`src/rtl/debug_dump_sequencer.sv`:
```
// rtl/debug_dump_sequencer.sv - dumps register file, data memory and pipeline latches word-by-word into the rx buffer
// Define DUMP_CHECKSUM_EN to append a final XOR checksum word (sel=11, addr=0).
module debug_dump_sequencer #(
  parameter int DATA_WIDTH  = 32,
  parameter int REG_COUNT   = 32,
  parameter int MEM_WORDS   = 32,
  parameter int LATCH_WORDS = 8,
  parameter int ADDR_WIDTH  = 5
) (
  input  logic                  i_clk,
  input  logic                  i_reset,
  input  logic                  i_dump_req,
  input  logic                  i_dump_abort,
  input  logic [DATA_WIDTH-1:0] i_src_data,
  input  logic                  i_buf_empty,
  output logic [1:0]            o_src_sel,
  output logic [ADDR_WIDTH-1:0] o_src_addr,
  output logic                  o_buf_start,
  output logic [DATA_WIDTH-1:0] o_buf_data,
  output logic                  o_busy,
  output logic                  o_done,
  output logic                  o_aborted,
  output logic [7:0]            o_word_count
);

  typedef enum logic [2:0] {
    S_IDLE,
    S_ADDR,
    S_CAPTURE,
    S_LOAD,
    S_WAIT,
    S_FINISH
  } state_t;

  localparam logic [1:0] SEL_REG   = 2'b00;
  localparam logic [1:0] SEL_MEM   = 2'b01;
  localparam logic [1:0] SEL_LATCH = 2'b10;
`ifdef DUMP_CHECKSUM_EN
  localparam logic [1:0] SEL_CSUM  = 2'b11;
`endif

  localparam logic [ADDR_WIDTH-1:0] REG_LAST   = ADDR_WIDTH'(REG_COUNT - 1);
  localparam logic [ADDR_WIDTH-1:0] MEM_LAST   = ADDR_WIDTH'(MEM_WORDS - 1);
  localparam logic [ADDR_WIDTH-1:0] LATCH_LAST = ADDR_WIDTH'(LATCH_WORDS - 1);

  state_t                  state, state_nxt;
  logic [1:0]              sel_q;
  logic [ADDR_WIDTH-1:0]   addr_q;
  logic [DATA_WIDTH-1:0]   data_q;
  logic [7:0]              count_q;
  logic                    abort_q;
  logic                    finish_abort_q;
  logic                    abort_now;
  logic                    last_word;
  logic                    accept;
  logic                    advance;
`ifdef DUMP_CHECKSUM_EN
  logic [DATA_WIDTH-1:0]   csum_q;
`endif

  assign abort_now = abort_q | i_dump_abort;

`ifdef DUMP_CHECKSUM_EN
  assign last_word = (sel_q == SEL_CSUM);
`else
  assign last_word = (sel_q == SEL_LATCH) && (addr_q == LATCH_LAST);
`endif

  always_ff @(posedge i_clk or posedge i_reset) begin
    if (i_reset) state <= S_IDLE;
    else         state <= state_nxt;
  end

  always_comb begin
    state_nxt   = state;
    o_buf_start = 1'b0;
    o_busy      = 1'b1;
    o_done      = 1'b0;
    o_aborted   = 1'b0;
    accept      = 1'b0;
    advance     = 1'b0;
    case (state)
      S_IDLE: begin
        o_busy = 1'b0;
        if (i_dump_req && i_buf_empty) begin
          accept    = 1'b1;
          state_nxt = S_ADDR;
        end
      end
      S_ADDR:    state_nxt = S_CAPTURE;
      S_CAPTURE: state_nxt = S_LOAD;
      S_LOAD: begin
        o_buf_start = 1'b1;
        state_nxt   = S_WAIT;
      end
      S_WAIT: begin
        // A pending abort only takes effect once the current word has drained.
        if (i_buf_empty) begin
          if (last_word || abort_now) begin
            state_nxt = S_FINISH;
          end else begin
            advance   = 1'b1;
            state_nxt = S_ADDR;
          end
        end
      end
      S_FINISH: begin
        o_busy    = 1'b0;
        o_done    = ~finish_abort_q;
        o_aborted = finish_abort_q;
        state_nxt = S_IDLE;
      end
      default: state_nxt = S_IDLE;
    endcase
  end

  always_ff @(posedge i_clk or posedge i_reset) begin
    if (i_reset) begin
      sel_q          <= SEL_REG;
      addr_q         <= '0;
      data_q         <= '0;
      count_q        <= '0;
      abort_q        <= 1'b0;
      finish_abort_q <= 1'b0;
`ifdef DUMP_CHECKSUM_EN
      csum_q         <= '0;
`endif
    end else if (accept) begin
      sel_q   <= SEL_REG;
      addr_q  <= '0;
      count_q <= '0;
      abort_q <= 1'b0;
`ifdef DUMP_CHECKSUM_EN
      csum_q  <= '0;
`endif
    end else begin
      if (state != S_IDLE && i_dump_abort) abort_q <= 1'b1;

      if (state == S_CAPTURE) begin
`ifdef DUMP_CHECKSUM_EN
        data_q <= (sel_q == SEL_CSUM) ? csum_q : i_src_data;
        if (sel_q != SEL_CSUM) csum_q <= csum_q ^ i_src_data;
`else
        data_q <= i_src_data;
`endif
      end

      if (o_buf_start && count_q != 8'hFF) count_q <= count_q + 8'd1;

      // Last word wins over a simultaneous abort.
      if (state == S_WAIT && i_buf_empty) finish_abort_q <= abort_now && !last_word;

      if (advance) begin
        case (sel_q)
          SEL_REG: begin
            if (addr_q == REG_LAST) begin
              sel_q  <= SEL_MEM;
              addr_q <= '0;
            end else begin
              addr_q <= addr_q + 1'b1;
            end
          end
          SEL_MEM: begin
            if (addr_q == MEM_LAST) begin
              sel_q  <= SEL_LATCH;
              addr_q <= '0;
            end else begin
              addr_q <= addr_q + 1'b1;
            end
          end
          default: begin
`ifdef DUMP_CHECKSUM_EN
            if (addr_q == LATCH_LAST) begin
              sel_q  <= SEL_CSUM;
              addr_q <= '0;
            end else begin
              addr_q <= addr_q + 1'b1;
            end
`else
            addr_q <= addr_q + 1'b1;
`endif
          end
        endcase
      end
    end
  end

  assign o_src_sel    = sel_q;
  assign o_src_addr   = addr_q;
  assign o_buf_data   = data_q;
  assign o_word_count = count_q;

endmodule

```
`config.mk`:
```
export PLATFORM = asap7
export DESIGN_NAME = debug_dump_sequencer
export DESIGN_NICKNAME = d
export VERILOG_FILES = /design/src/rtl/debug_dump_sequencer.sv
export SDC_FILE = /design/constraint.sdc
export NUM_CORES = 1
export LEC_CHECK = 0
export ABC_AREA = 1
export BUFFER_PORTS_ARGS = -buffer_cell BUFx4_ASAP7_75t_R
export CELL_PAD_IN_SITES_DETAIL_PLACEMENT = 1
export CELL_PAD_IN_SITES_GLOBAL_PLACEMENT = 1
export CORE_ASPECT_RATIO = 1.2
export CORE_MARGIN = 1.2
export CORE_UTILIZATION = 40
export CORNER = TC
export CTS_BUF_LIST = BUFx16f_ASAP7_75t_R
export DETAILED_ROUTE_END_ITERATION = 6
export GPL_ROUTABILITY_DRIVEN = 0
export MAX_ROUTING_LAYER = M5
export PLACE_DENSITY_LB_ADDON = 0.1
export SKIP_LAST_GASP = 1
export SLEW_MARGIN = 15
export SYNTH_ARGS = -nofsm -noshare
export SYNTH_HDL_FRONTEND = slang
export SYNTH_SLANG_ARGS = --single-unit
```
`constraint.sdc`:
```
# times in ps, capacitances in fF
create_clock -name i_clk -period 348 [get_ports i_clk]
set_input_delay 52.2 -clock i_clk [delete_from_list [all_inputs] [get_ports i_clk]]
set_output_delay 52.2 -clock i_clk [all_outputs]
set_load 5 [all_outputs]
```
==> flow_metrics.py, run 1 <==
metrics = {
    "outcome": {
        "outcome": "completed",
    },
    "cts": {
        "cts_setup_buffers": 0,
        "clk_pin_slew_ps": 12,
        "htreeDepth": 2,
        "cts.path.max_buffers": 2,
        "cts_root_buffer": "BUFx16f",
        "cts_tree": "done",
        "clk-insertion-delay-late_ps": 41,
        "cts_hold_buf": 0,
        "cts_resized": 0,
        "cts-buffers-inserted": 5,
        "cts.sinks": 52,
    },
    "worst_setup_path": {
        "critical-path-slowest-cell": "DFFASRHQNx1",
        "cp-start-kind": "flop",
        "r2r_cells": 7,
        "cp_cell_sequence": "INVx3 -> AND3x1 -> AND2x2 -> BUFx4",
        "cp.arrival_ps": 245,
        "cpPeakStageDelay_ps": 84,
        "worstPathRequired_ps": 296,
        "timing.rr.end": "o_src_sel[0]$_DFFE_PP0P_",
        "cp_max_fo": 5,
        "cp-startpoint": "state[2]$_DFFE_PP0P_",
        "r2r-start": "state[2]$_DFFE_PP0P_",
        "r2r_setup_slack_ps": 71,
        "worstSetupPathType": "reg -> out",
        "end_kind": "primary output",
    },
    "sta": {
        "fmax_mhz": 3361,
        "post-route-min-period_ps": 297.5,
        "period_share_pct": 85.49,
        "relSlewSlack_pct": 26.68,
        "final_max_slew_viol_count": 0,
        "rsz0062_at_grt": "false",
        "timing.hold.ws_ps": 41.99,
        "setup_viol": 0,
        "tightest_slew_ps": 234.6,
        "skew_ps": 2.242,
        "hold_viol": 0,
        "fin_tns_setup_ps": 0,
    },
    "finish": {
        "diodes": 0,
        "stdcell_area_um2": 55.02,
        "post-route-util_pct": 55.83,
        "drive_above_1_share_pct": 38.50,
        "synthToLayoutAreaGrowth_pct": 36.20,
        "num-nets-final": 462,
    },
    "worst_hold_path": {
        "hold_start": "i_src_data[25]",
        "hp-class": "in -> reg",
        "whs_path_depth": 2,
        "whs_endpoint": "o_buf_data[25]$_DFFE_PP0P_",
    },
    "route": {
        "avgViaCountPerCell": 5.464,
        "m2_length_um": 305,
        "drc": 0,
        "routed_wl_um": 795,
        "firstDrtPassIters": 2,
        "wl_m3_um": 378,
        "drt_iter0_markers": 81,
        "wl_m4_um": 53,
        "vias": 2765,
        "wl_per_cell_um": 1.571,
        "ant_nets": 0,
    },
    "synthesis": {
        "avgSynthCellArea_um2": 0.1408,
        "ys_types": 24,
        "synth-seq-area-share_pct": 48.79,
        "synthAdderAreaFrac_pct": 0,
        "async_reset_ff_share_pct": 100.0,
        "synthSimpleGateAreaFrac_pct": 22.09,
        "synth_comb_area_leader": "simple AND/OR/NAND/NOR gates",
        "synth_ff_type": "DFFASRHQNx1",
        "synth_seq_cells": 52,
        "netlist_instances": 287,
        "synthXorXnorAreaFrac_pct": 3.573,
        "ys_warn_count": 1,
        "synth_compound_area_share_pct": 16.78,
        "syn_area_um2": 40.40,
    },
    "power_and_ir_drop": {
        "switching_share_pct": 41.55,
        "seq_power_share_pct": 31.2,
        "leakage_nw": 41.43,
        "internal-power_uw": 698.9,
        "irDropWorstVdd_uv": 5672,
        "p_switching_uw": 496.8,
        "pwr-share-clk_pct": 14.0,
        "power.density_nw_per_um2": 21730,
        "power_frac_comb_pct": 54.8,
    },
    "grt": {
        "grt_pass1_wl_um": 1353,
        "grt_pass1_vias": 2830,
        "grt_max_degree": 65,
        "track_usage_pct": 8.712,
        "grt-ovfl-total": 0,
    },
    "placement": {
        "hpwl_um": 615.6,
        "postPlaceCellArea_um2": 53.25,
        "portBuffers": 87,
    },
    "die": {
        "core_area_um2": 98.56,
        "rows": 40,
        "fp.dieArea_um2": 155.2,
        "die_w_um": 11.57,
        "start_util_pct": 40.99,
        "pin_count": 88,
        "die_height_um": 13.41,
    },
    "flow_run": {
        "maxCapViolations": 0,
    },
}
-- cell usage in the layout, fill, tap and decap left out --
| cell type | netlist | final |
|---|---|---|
| AND2x2 | 7 | 7 |
| AND3x1 | 2 | 2 |
| AO21x1 | 5 | 5 |
| AOI21x1 | 4 | 4 |
| BUFx16f | 0 | 5 |
| BUFx3 | 1 | 1 |
| BUFx4 | 0 | 87 |
| BUFx6f | 0 | 1 |
| DFFASRHQNx1 | 52 | 52 |
| INVx1 | 51 | 51 |
| INVx2 | 6 | 8 |
| INVx3 | 1 | 2 |
| NAND2x1 | 57 | 57 |
| NAND2x2 | 4 | 4 |
| NAND3x1 | 2 | 2 |
| NOR2x1 | 16 | 16 |
| NOR2x2 | 4 | 4 |
| OA211x2 | 1 | 1 |
| OA21x2 | 33 | 33 |
| OAI21x1 | 18 | 18 |
| OAI22x1 | 2 | 2 |
| OR2x2 | 2 | 2 |
| OR3x1 | 1 | 1 |
| TIEHIx1 | 1 | 52 |
| XOR2x2 | 9 | 9 |
-- power groups by stage --
stage	clock network, mW	logic (mW)	registers [mW]
final	0.168	0.655	0.372
after global routing	0.176	0.689	0.379
after CTS	0.171	0.663	0.374
after detailed placement	0	0.661	0.377
after global placement	0	0.657	0.375
after floorplan	0	0.501	0.366
-- cells in the mapped netlist, types with 5 or more instances --
library cell  number  share of area, %
AND2x2             7               1.5
OAI21x1           18               5.2
DFFASRHQNx1       52                49
INVx2              6              0.87
NAND2x1           57                12
AO21x1             5               1.1
XOR2x2             9               3.6
OA21x2            33               8.3
INVx1             51               5.5
NOR2x1            16               3.5
-- registers in the layout, indices dropped and copies added, names as in the netlist --
name	cells
o_src_addr	5
o_src_sel	2
abort_q	1
o_buf_data	32
state	3
finish_abort_q	1
o_word_count	8
-- critical path, delay by kind of cell (launching register included) --
kind	cells	cell delay, ps
flip-flops	1	84
AND/OR/NAND/NOR	2	63
buffers and inverters	2	56
-- worst max path at each step --
stage	endpoint	slack (ps)	cells past startpoint
global route	o_done	41	4
CTS	o_aborted	48	4
detailed placement	o_src_sel[0]$_DFFE_PP0P_	69	7
global placement	o_src_sel[0]$_DFFE_PP0P_	73	7
finish	o_done	50	4
floorplan	o_src_sel[0]$_DFFE_PP0P_	91	7
-- stage by stage --
step	cells	setup slack [ps]	power [mW]
6_report	506	50.49	1.196
5_1_grt	506	40.61	1.244
4_1_cts	506	48.37	1.208
3_5_place_dp	498	68.68	1.038
3_3_place_gp	498	72.90	1.031
2_1_floorplan	338	91.26	0.8672
-- layer usage --
metal,up-vias,global-route usage [%],part of all wire [%]
M2,1488,15.00,38
M3,134,12.82,48
M7,-,-,0
M1,1087,-,-
M4,56,1.947,6.7
M5,0,3.146,7.3
M6,0,-,0
-- layout make-up --
| type | instances | area, µm² |
|---|---|---|
| clock buffer | 5 | 1.604 |
| clock inverter | 3 | 0.1750 |
| fill | 734 | 43.54 |
| inverter | 58 | 2.668 |
| multi-input combinational | 167 | 17.15 |
| sequential | 52 | 19.71 |
| tap | 80 | 2.333 |
| tie | 52 | 2.274 |
| timing repair buffer | 89 | 9.113 |
-- cell families after synthesis --
| group | Yosys count |
|---|---|
| buffers and inverters | 67 |
| xor gates and xnor gates | 9 |
| DFF | 52 |
| AOI/OAI and AO/OA | 63 |
| and+or+nand+nor | 95 |
| other | 1 |
No activity file was read; power rests on OpenSTA's default activity.
==> run 2, diff against run 1 <==
--- a/config.mk
+++ b/config.mk
@@ -16,7 +16,6 @@
 export CTS_BUF_LIST = BUFx16f_ASAP7_75t_R
 export DETAILED_ROUTE_END_ITERATION = 6
 export GPL_ROUTABILITY_DRIVEN = 0
-export MAX_ROUTING_LAYER = M5
 export PLACE_DENSITY_LB_ADDON = 0.1
 export SKIP_LAST_GASP = 1
 export SLEW_MARGIN = 15
==> run 2 against run 1 <==
Effect of this change:
- clock skew down 0.21 ps
- fmax rose by 0.49%
- die area is the same
- clock-buffer cell count unchanged
- design area unchanged
- hold slack lost 0.11 ps
- core utilization unchanged
- critical endpoint unchanged
- largest power group unchanged
==> flow_metrics.py, run 2 (synthesized netlist as in run 1, its figures left out) <==
metrics = {
    "outcome": {
        "outcome": "completed",
    },
    "finish": {
        "layout_commonest_cell": "BUFx4",
        "n_fill_cell": 704,
        "num-nets-final": 462,
        "post-route-util_pct": 55.83,
        "stdcell_area_um2": 55.02,
        "multi_input_comb_area_um2": 17.15,
        "diodes": 0,
        "seq_area_um2": 19.71,
        "largest_reg_flops": 32,
        "synthToLayoutAreaGrowth_pct": 36.20,
        "layout_common_cells": "BUFx4, NAND2x1, DFFASRHQNx1, TIEHIx1, INVx1",
        "drive_above_1_share_pct": 38.50,
        "final_cells": 506,
    },
    "worst_setup_path": {
        "cp-start-kind": "flop",
        "worstPathRequired_ps": 296,
        "r2r_cells": 7,
        "r2r-start": "state[2]$_DFFE_PP0P_",
        "worstSetupPathType": "reg -> out",
        "cp_max_fo": 5,
        "end_kind": "primary output",
        "cp.arrival_ps": 244,
        "r2r_setup_slack_ps": 71,
        "critical-path-slowest-cell": "DFFASRHQNx1",
        "cpPeakStageDelay_ps": 84,
        "cp_cell_sequence": "INVx3 -> AND3x1 -> AND2x2 -> BUFx4",
        "timing.rr.end": "o_src_sel[0]$_DFFE_PP0P_",
    },
    "sta": {
        "relSlewSlack_pct": 25.73,
        "post-route-min-period_ps": 296.0,
        "period_share_pct": 85.07,
        "worst_slack_ps": 51.95,
        "rsz0062_at_grt": "false",
        "fin_tns_setup_ps": 0,
        "final_max_slew_viol_count": 0,
        "setup_viol": 0,
        "tightest_slew_ps": 237.7,
        "hold_viol": 0,
        "timing.hold.ws_ps": 41.88,
        "skew_ps": 2.031,
        "fmax_mhz": 3378,
    },
    "die": {
        "fp.dieArea_um2": 155.2,
        "start_util_pct": 40.99,
        "rows": 40,
        "core_area_um2": 98.56,
        "die_w_um": 11.57,
        "die_height_um": 13.41,
        "pin_count": 88,
    },
    "power_and_ir_drop": {
        "irDropWorstVdd_uv": 5731,
        "finalPower_mw": 1.196,
        "leakage_nw": 41.43,
        "power.density_nw_per_um2": 21730,
    },
    "route": {
        "vias": 2817,
        "ant_nets": 0,
        "wl_per_cell_um": 1.595,
        "drt_iter0_markers": 64,
        "wl_m3_um": 397,
        "routed_wl_um": 807,
        "m2_length_um": 310,
        "avgViaCountPerCell": 5.567,
        "firstDrtPassIters": 2,
        "wl_m4_um": 51,
        "drc": 0,
    },
    "placement": {
        "portBuffers": 87,
        "placedCellCount": 498,
        "hpwl_um": 618.1,
        "dpl_worst_slack_ps": 69.14,
        "postPlaceCellArea_um2": 53.25,
    },
    "cts": {
        "cts_tree": "done",
        "cts_setup_buffers": 0,
        "cts.sinks": 52,
        "htreeDepth": 2,
        "cts.path.max_buffers": 2,
        "clk-insertion-delay-late_ps": 41,
        "clk_pin_slew_ps": 12,
        "cts-buffers-inserted": 5,
        "cts_hold_buf": 0,
        "cts_resized": 0,
        "cts_root_buffer": "BUFx16f",
    },
    "grt": {
        "grt_pass1_wl_um": 1351,
        "grt_max_degree": 65,
        "grt-ovfl-total": 0,
        "track_usage_pct": 6.637,
        "grt_pass1_vias": 2811,
    },
    "worst_hold_path": {
        "whs_endpoint": "o_buf_data[21]$_DFFE_PP0P_",
        "whs_path_depth": 2,
        "hold_start": "i_src_data[21]",
        "hp-class": "in -> reg",
    },
    "flow_run": {
        "maxCapViolations": 0,
    },
}
## run 2: final cells by class
type / instances / share of cell area (%)
tie cells: 52 / 4.134
inverters: 58 / 4.849
multi-input cells: 167 / 31.16
clock inverters: 3 / 0.3180
repair buffers: 89 / 16.56
clock buffers: 5 / 2.915
well taps: 80 / 4.240
flip-flops and latches: 52 / 35.82
## run 2: worst max-delay path by stage
stage / startpoint / end / slack [ps] / depth (start not counted)
floorplan: state[2]$_DFFE_PP0P_ / o_src_sel[0]$_DFFE_PP0P_ / 91 / 7
global placement: state[2]$_DFFE_PP0P_ / o_src_sel[0]$_DFFE_PP0P_ / 73 / 7
detailed placement: state[2]$_DFFE_PP0P_ / o_src_sel[0]$_DFFE_PP0P_ / 69 / 7
CTS: state[2]$_DFFE_PP0P_ / o_done / 49 / 4
global route: state[2]$_DFFE_PP0P_ / o_done / 43 / 4
finish: state[2]$_DFFE_PP0P_ / o_done / 52 / 4
## run 2: worst max-delay path, delay by kind of cell, from the launching register on
family / cells / cell delay (ps)
buffers and inverters: 2 / 55
DFF: 1 / 84
and+or+nand+nor: 2 / 62
## run 2: power by group
group / total (mW) / internal [mW] / switching, mW / leakage, nW
logic: 0.656 / 0.304 / 0.352 / 29.5
registers: 0.372 / 0.294 / 0.0788 / 9.23
clock network: 0.167 / 0.102 / 0.0656 / 2.71
total: 1.20 / 0.699 / 0.497 / 41.4
## run 2: per-layer routing
layer / part of all wire (%) / GRT usage, % / up-vias
M1: - / - / 1087
M2: 38 / 14.59 / 1532
M3: 49 / 13.44 / 144
M4: 6.3 / 1.895 / 54
M5: 5.8 / 2.617 / 0
M6: 0 / 0 / 0
M7: 0 / 0 / -
==> run 3, diff against run 2 <==
--- a/config.mk
+++ b/config.mk
@@ -11,12 +11,12 @@
 export CELL_PAD_IN_SITES_GLOBAL_PLACEMENT = 1
 export CORE_ASPECT_RATIO = 1.2
 export CORE_MARGIN = 1.2
-export CORE_UTILIZATION = 40
+export CORE_UTILIZATION = 38
 export CORNER = TC
 export CTS_BUF_LIST = BUFx16f_ASAP7_75t_R
 export DETAILED_ROUTE_END_ITERATION = 6
 export GPL_ROUTABILITY_DRIVEN = 0
-export PLACE_DENSITY_LB_ADDON = 0.1
+export PLACE_DENSITY = 0.89
 export SKIP_LAST_GASP = 1
 export SLEW_MARGIN = 15
 export SYNTH_ARGS = -nofsm -noshare
==> constraint.sdc (replaced) <==
# times in ps, capacitances in fF
create_clock -name i_clk -period 250 [get_ports i_clk]
set_input_delay 37.5 -clock i_clk [delete_from_list [all_inputs] [get_ports i_clk]]
set_output_delay 37.5 -clock i_clk [all_outputs]
set_load 5 [all_outputs]
==> run 3 against run 2 <==
Effect of this change:
- the run now ends with setup timing unresolved
- register-to-register slack lost 71 ps
- final cell count grew 5.5%
- wire length grew 13%
- first-iteration DRC count shrank 64%
- die area grew 4.2%
- sequential share of layout area shrank 2.0 points
- core utilization grew 0.57 points
- hold slack lost 14 ps
- flip-flop and latch count is the same
- global-route usage grew 0.26 points
==> flow_metrics.py, run 3 (synthesized netlist as in run 1, its figures left out) <==
metrics = {
    "outcome": {
        "outcome": "finished with violations",
        "violations": "setup timing",
    },
    "grt": {
        "grt_pass1_wl_um": 1466,
        "track_usage_pct": 6.895,
        "grt_max_degree": 53,
        "grt-ovfl-total": 0,
        "grt_pass1_vias": 2916,
    },
    "power_and_ir_drop": {
        "internal-power_mw": 1.051,
        "finalPower_mw": 1.774,
        "power_frac_comb_pct": 59.1,
        "power.density_nw_per_um2": 30410,
        "irDropWorstVdd_uv": 10400,
        "switching_share_pct": 40.74,
        "pwr-share-clk_pct": 12.8,
        "leakage_nw": 47.58,
        "p_switching_uw": 722.6,
        "seq_power_share_pct": 28.1,
    },
    "route": {
        "avgViaCountPerCell": 5.442,
        "wl_m3_um": 461,
        "ant_nets": 0,
        "wl_per_cell_um": 1.702,
        "wl_m4_um": 74,
        "firstDrtPassIters": 2,
        "vias": 2906,
        "drc": 0,
        "m2_length_um": 340,
        "routed_wl_um": 909,
        "drt_iter0_markers": 23,
    },
    "placement": {
        "hpwl_um": 711.8,
        "placedCellCount": 523,
        "portBuffers": 87,
        "dpl_worst_slack_ps": -0.8072,
    },
    "finish": {
        "final_cells": 534,
        "layout_common_cells": "BUFx4, NAND2x1, DFFASRHQNx1, TIEHIx1, INVx1",
        "layout_commonest_cell": "BUFx4",
        "seq_area_um2": 19.71,
        "drive_above_1_share_pct": 42.92,
        "num-nets-final": 490,
        "multi_input_comb_area_um2": 17.39,
        "diodes": 0,
        "largest_reg_flops": 32,
        "synthToLayoutAreaGrowth_pct": 44.35,
        "n_fill_cell": 755,
        "post-route-util_pct": 56.39,
    },
    "die": {
        "start_util_pct": 39.07,
        "core_area_um2": 103.4,
        "rows": 41,
        "pin_count": 88,
        "die_w_um": 11.81,
        "die_height_um": 13.69,
        "fp.dieArea_um2": 161.8,
    },
    "worst_setup_path": {
        "crit_buf_inv": 3,
        "end_kind": "primary output",
        "cp-startpoint": "state[0]$_DFFE_PP0P_",
        "cp-start-kind": "flop",
        "cp_max_fo": 3,
        "r2r-start": "state[1]$_DFFE_PP0P_",
        "worstSetupPathType": "reg -> out",
        "cpPeakStageDelay_ps": 69,
        "critical-path-slowest-cell": "DFFASRHQNx1",
        "cp.arrival_ps": 218,
        "cp_cell_sequence": "BUFx3 -> INVx2 -> AND3x4 -> AND2x4 -> BUFx6f",
        "crit_family": "flip-flops",
        "worstPathRequired_ps": 213,
    },
    "sta": {
        "rsz0062_at_grt": "true",
        "skew_ps": 2.533,
        "hold_viol": 0,
        "post-route-min-period_ps": 255.1,
        "period_share_pct": 102.1,
        "tightest_slew_ps": 94.95,
        "worst_slack_ps": -5.139,
        "setup_viol": 4,
        "final_max_slew_viol_count": 0,
        "relSlewSlack_pct": 70.33,
        "fmax_mhz": 3919,
        "timing.hold.ws_ps": 27.59,
    },
    "worst_hold_path": {
        "hold_start": "i_src_data[11]",
        "hp-class": "in -> reg",
    },
    "cts": {
        "cts_tree": "done",
        "cts.sinks": 52,
        "cts.path.max_buffers": 2,
        "clk_pin_slew_ps": 12,
        "cts-buffers-inserted": 5,
        "htreeDepth": 2,
        "cts_root_buffer": "BUFx16f",
        "cts_hold_buf": 0,
        "clk-insertion-delay-late_ps": 41,
    },
    "flow_run": {
        "maxCapViolations": 0,
    },
}
run 3: cell types whose count changed in the layout (fill, tap and decap cells not counted), sizes merged:
cell and delta:
INV -2, BUF +28
run 3: power groups by stage:
stage / Sequential, mW / Combinational, mW / Clock, mW
6_report: 0.499 / 1.05 / 0.227
5_1_grt: 0.508 / 1.09 / 0.240
4_1_cts: 0.501 / 1.03 / 0.231
3_5_place_dp: 0.504 / 1.01 / 0
3_3_place_gp: 0.502 / 0.990 / 0
2_1_floorplan: 0.509 / 0.697 / 0
run 3: cell type report:
| cell class | count | share of cell area (%) |
|---|---|---|
| Clock buffer | 5 | 2.750 |
| Clock inverter | 1 | 0.1250 |
| Inverter | 58 | 4.600 |
| Multi-Input combinational cell | 167 | 29.82 |
| Sequential cell | 52 | 33.80 |
| Tap cell | 82 | 4.100 |
| Tie cell | 52 | 3.900 |
| Timing Repair Buffer | 117 | 20.90 |
run 3: worst reg2reg max path: stages (launching register included):
cell,delay (ps)
DFFASRHQNx1,67
NAND2x2,20
BUFx3,25
NOR2x2,11
NAND2x1,11
BUFx3,20
OAI21x1,37
NAND3x1,23
NAND2x2,17
run 3: timing repair:
item	in CTS	in global routing
setup buffers	2	3
hold endpoints to repair	0	0
resized for setup	15	11
endpoints found under the setup margin	4	38
gates cloned	0	1
pin swaps	3	10
run 3: routing by layer:
metal,track usage [%],part of all wire [%]
M7,0,0
M6,0,0
M4,2.251,8.1
M2,15.08,37
M5,1.974,3.6
M3,14.34,51
run 3: through the flow:
step	setup TNS [ps]	cell area [µm²]
2_1_floorplan	-30.90	42.63
3_3_place_gp	0	55.37
3_5_place_dp	-0.8072	55.37
4_1_cts	-50.47	57.77
5_1_grt	-59.23	58.32
6_report	-11.32	58.32
run 3: final timing paths:
kind                            depth (start not counted)  slack (ps)                         end
worst max-delay path                                    5          -5                      o_done
worst min-delay path                                    2          28  o_buf_data[11]$_DFFE_PP0P_
worst max register to register                          8        -0.5    o_src_sel[0]$_DFFE_PP0P_
worst min register to register                          1          58         abort_q$_DFFE_PP0P_
max in group asynchronous                               3         185  o_buf_data[20]$_DFFE_PP0P_
min in group asynchronous                               3          31  o_buf_data[10]$_DFFE_PP0P_
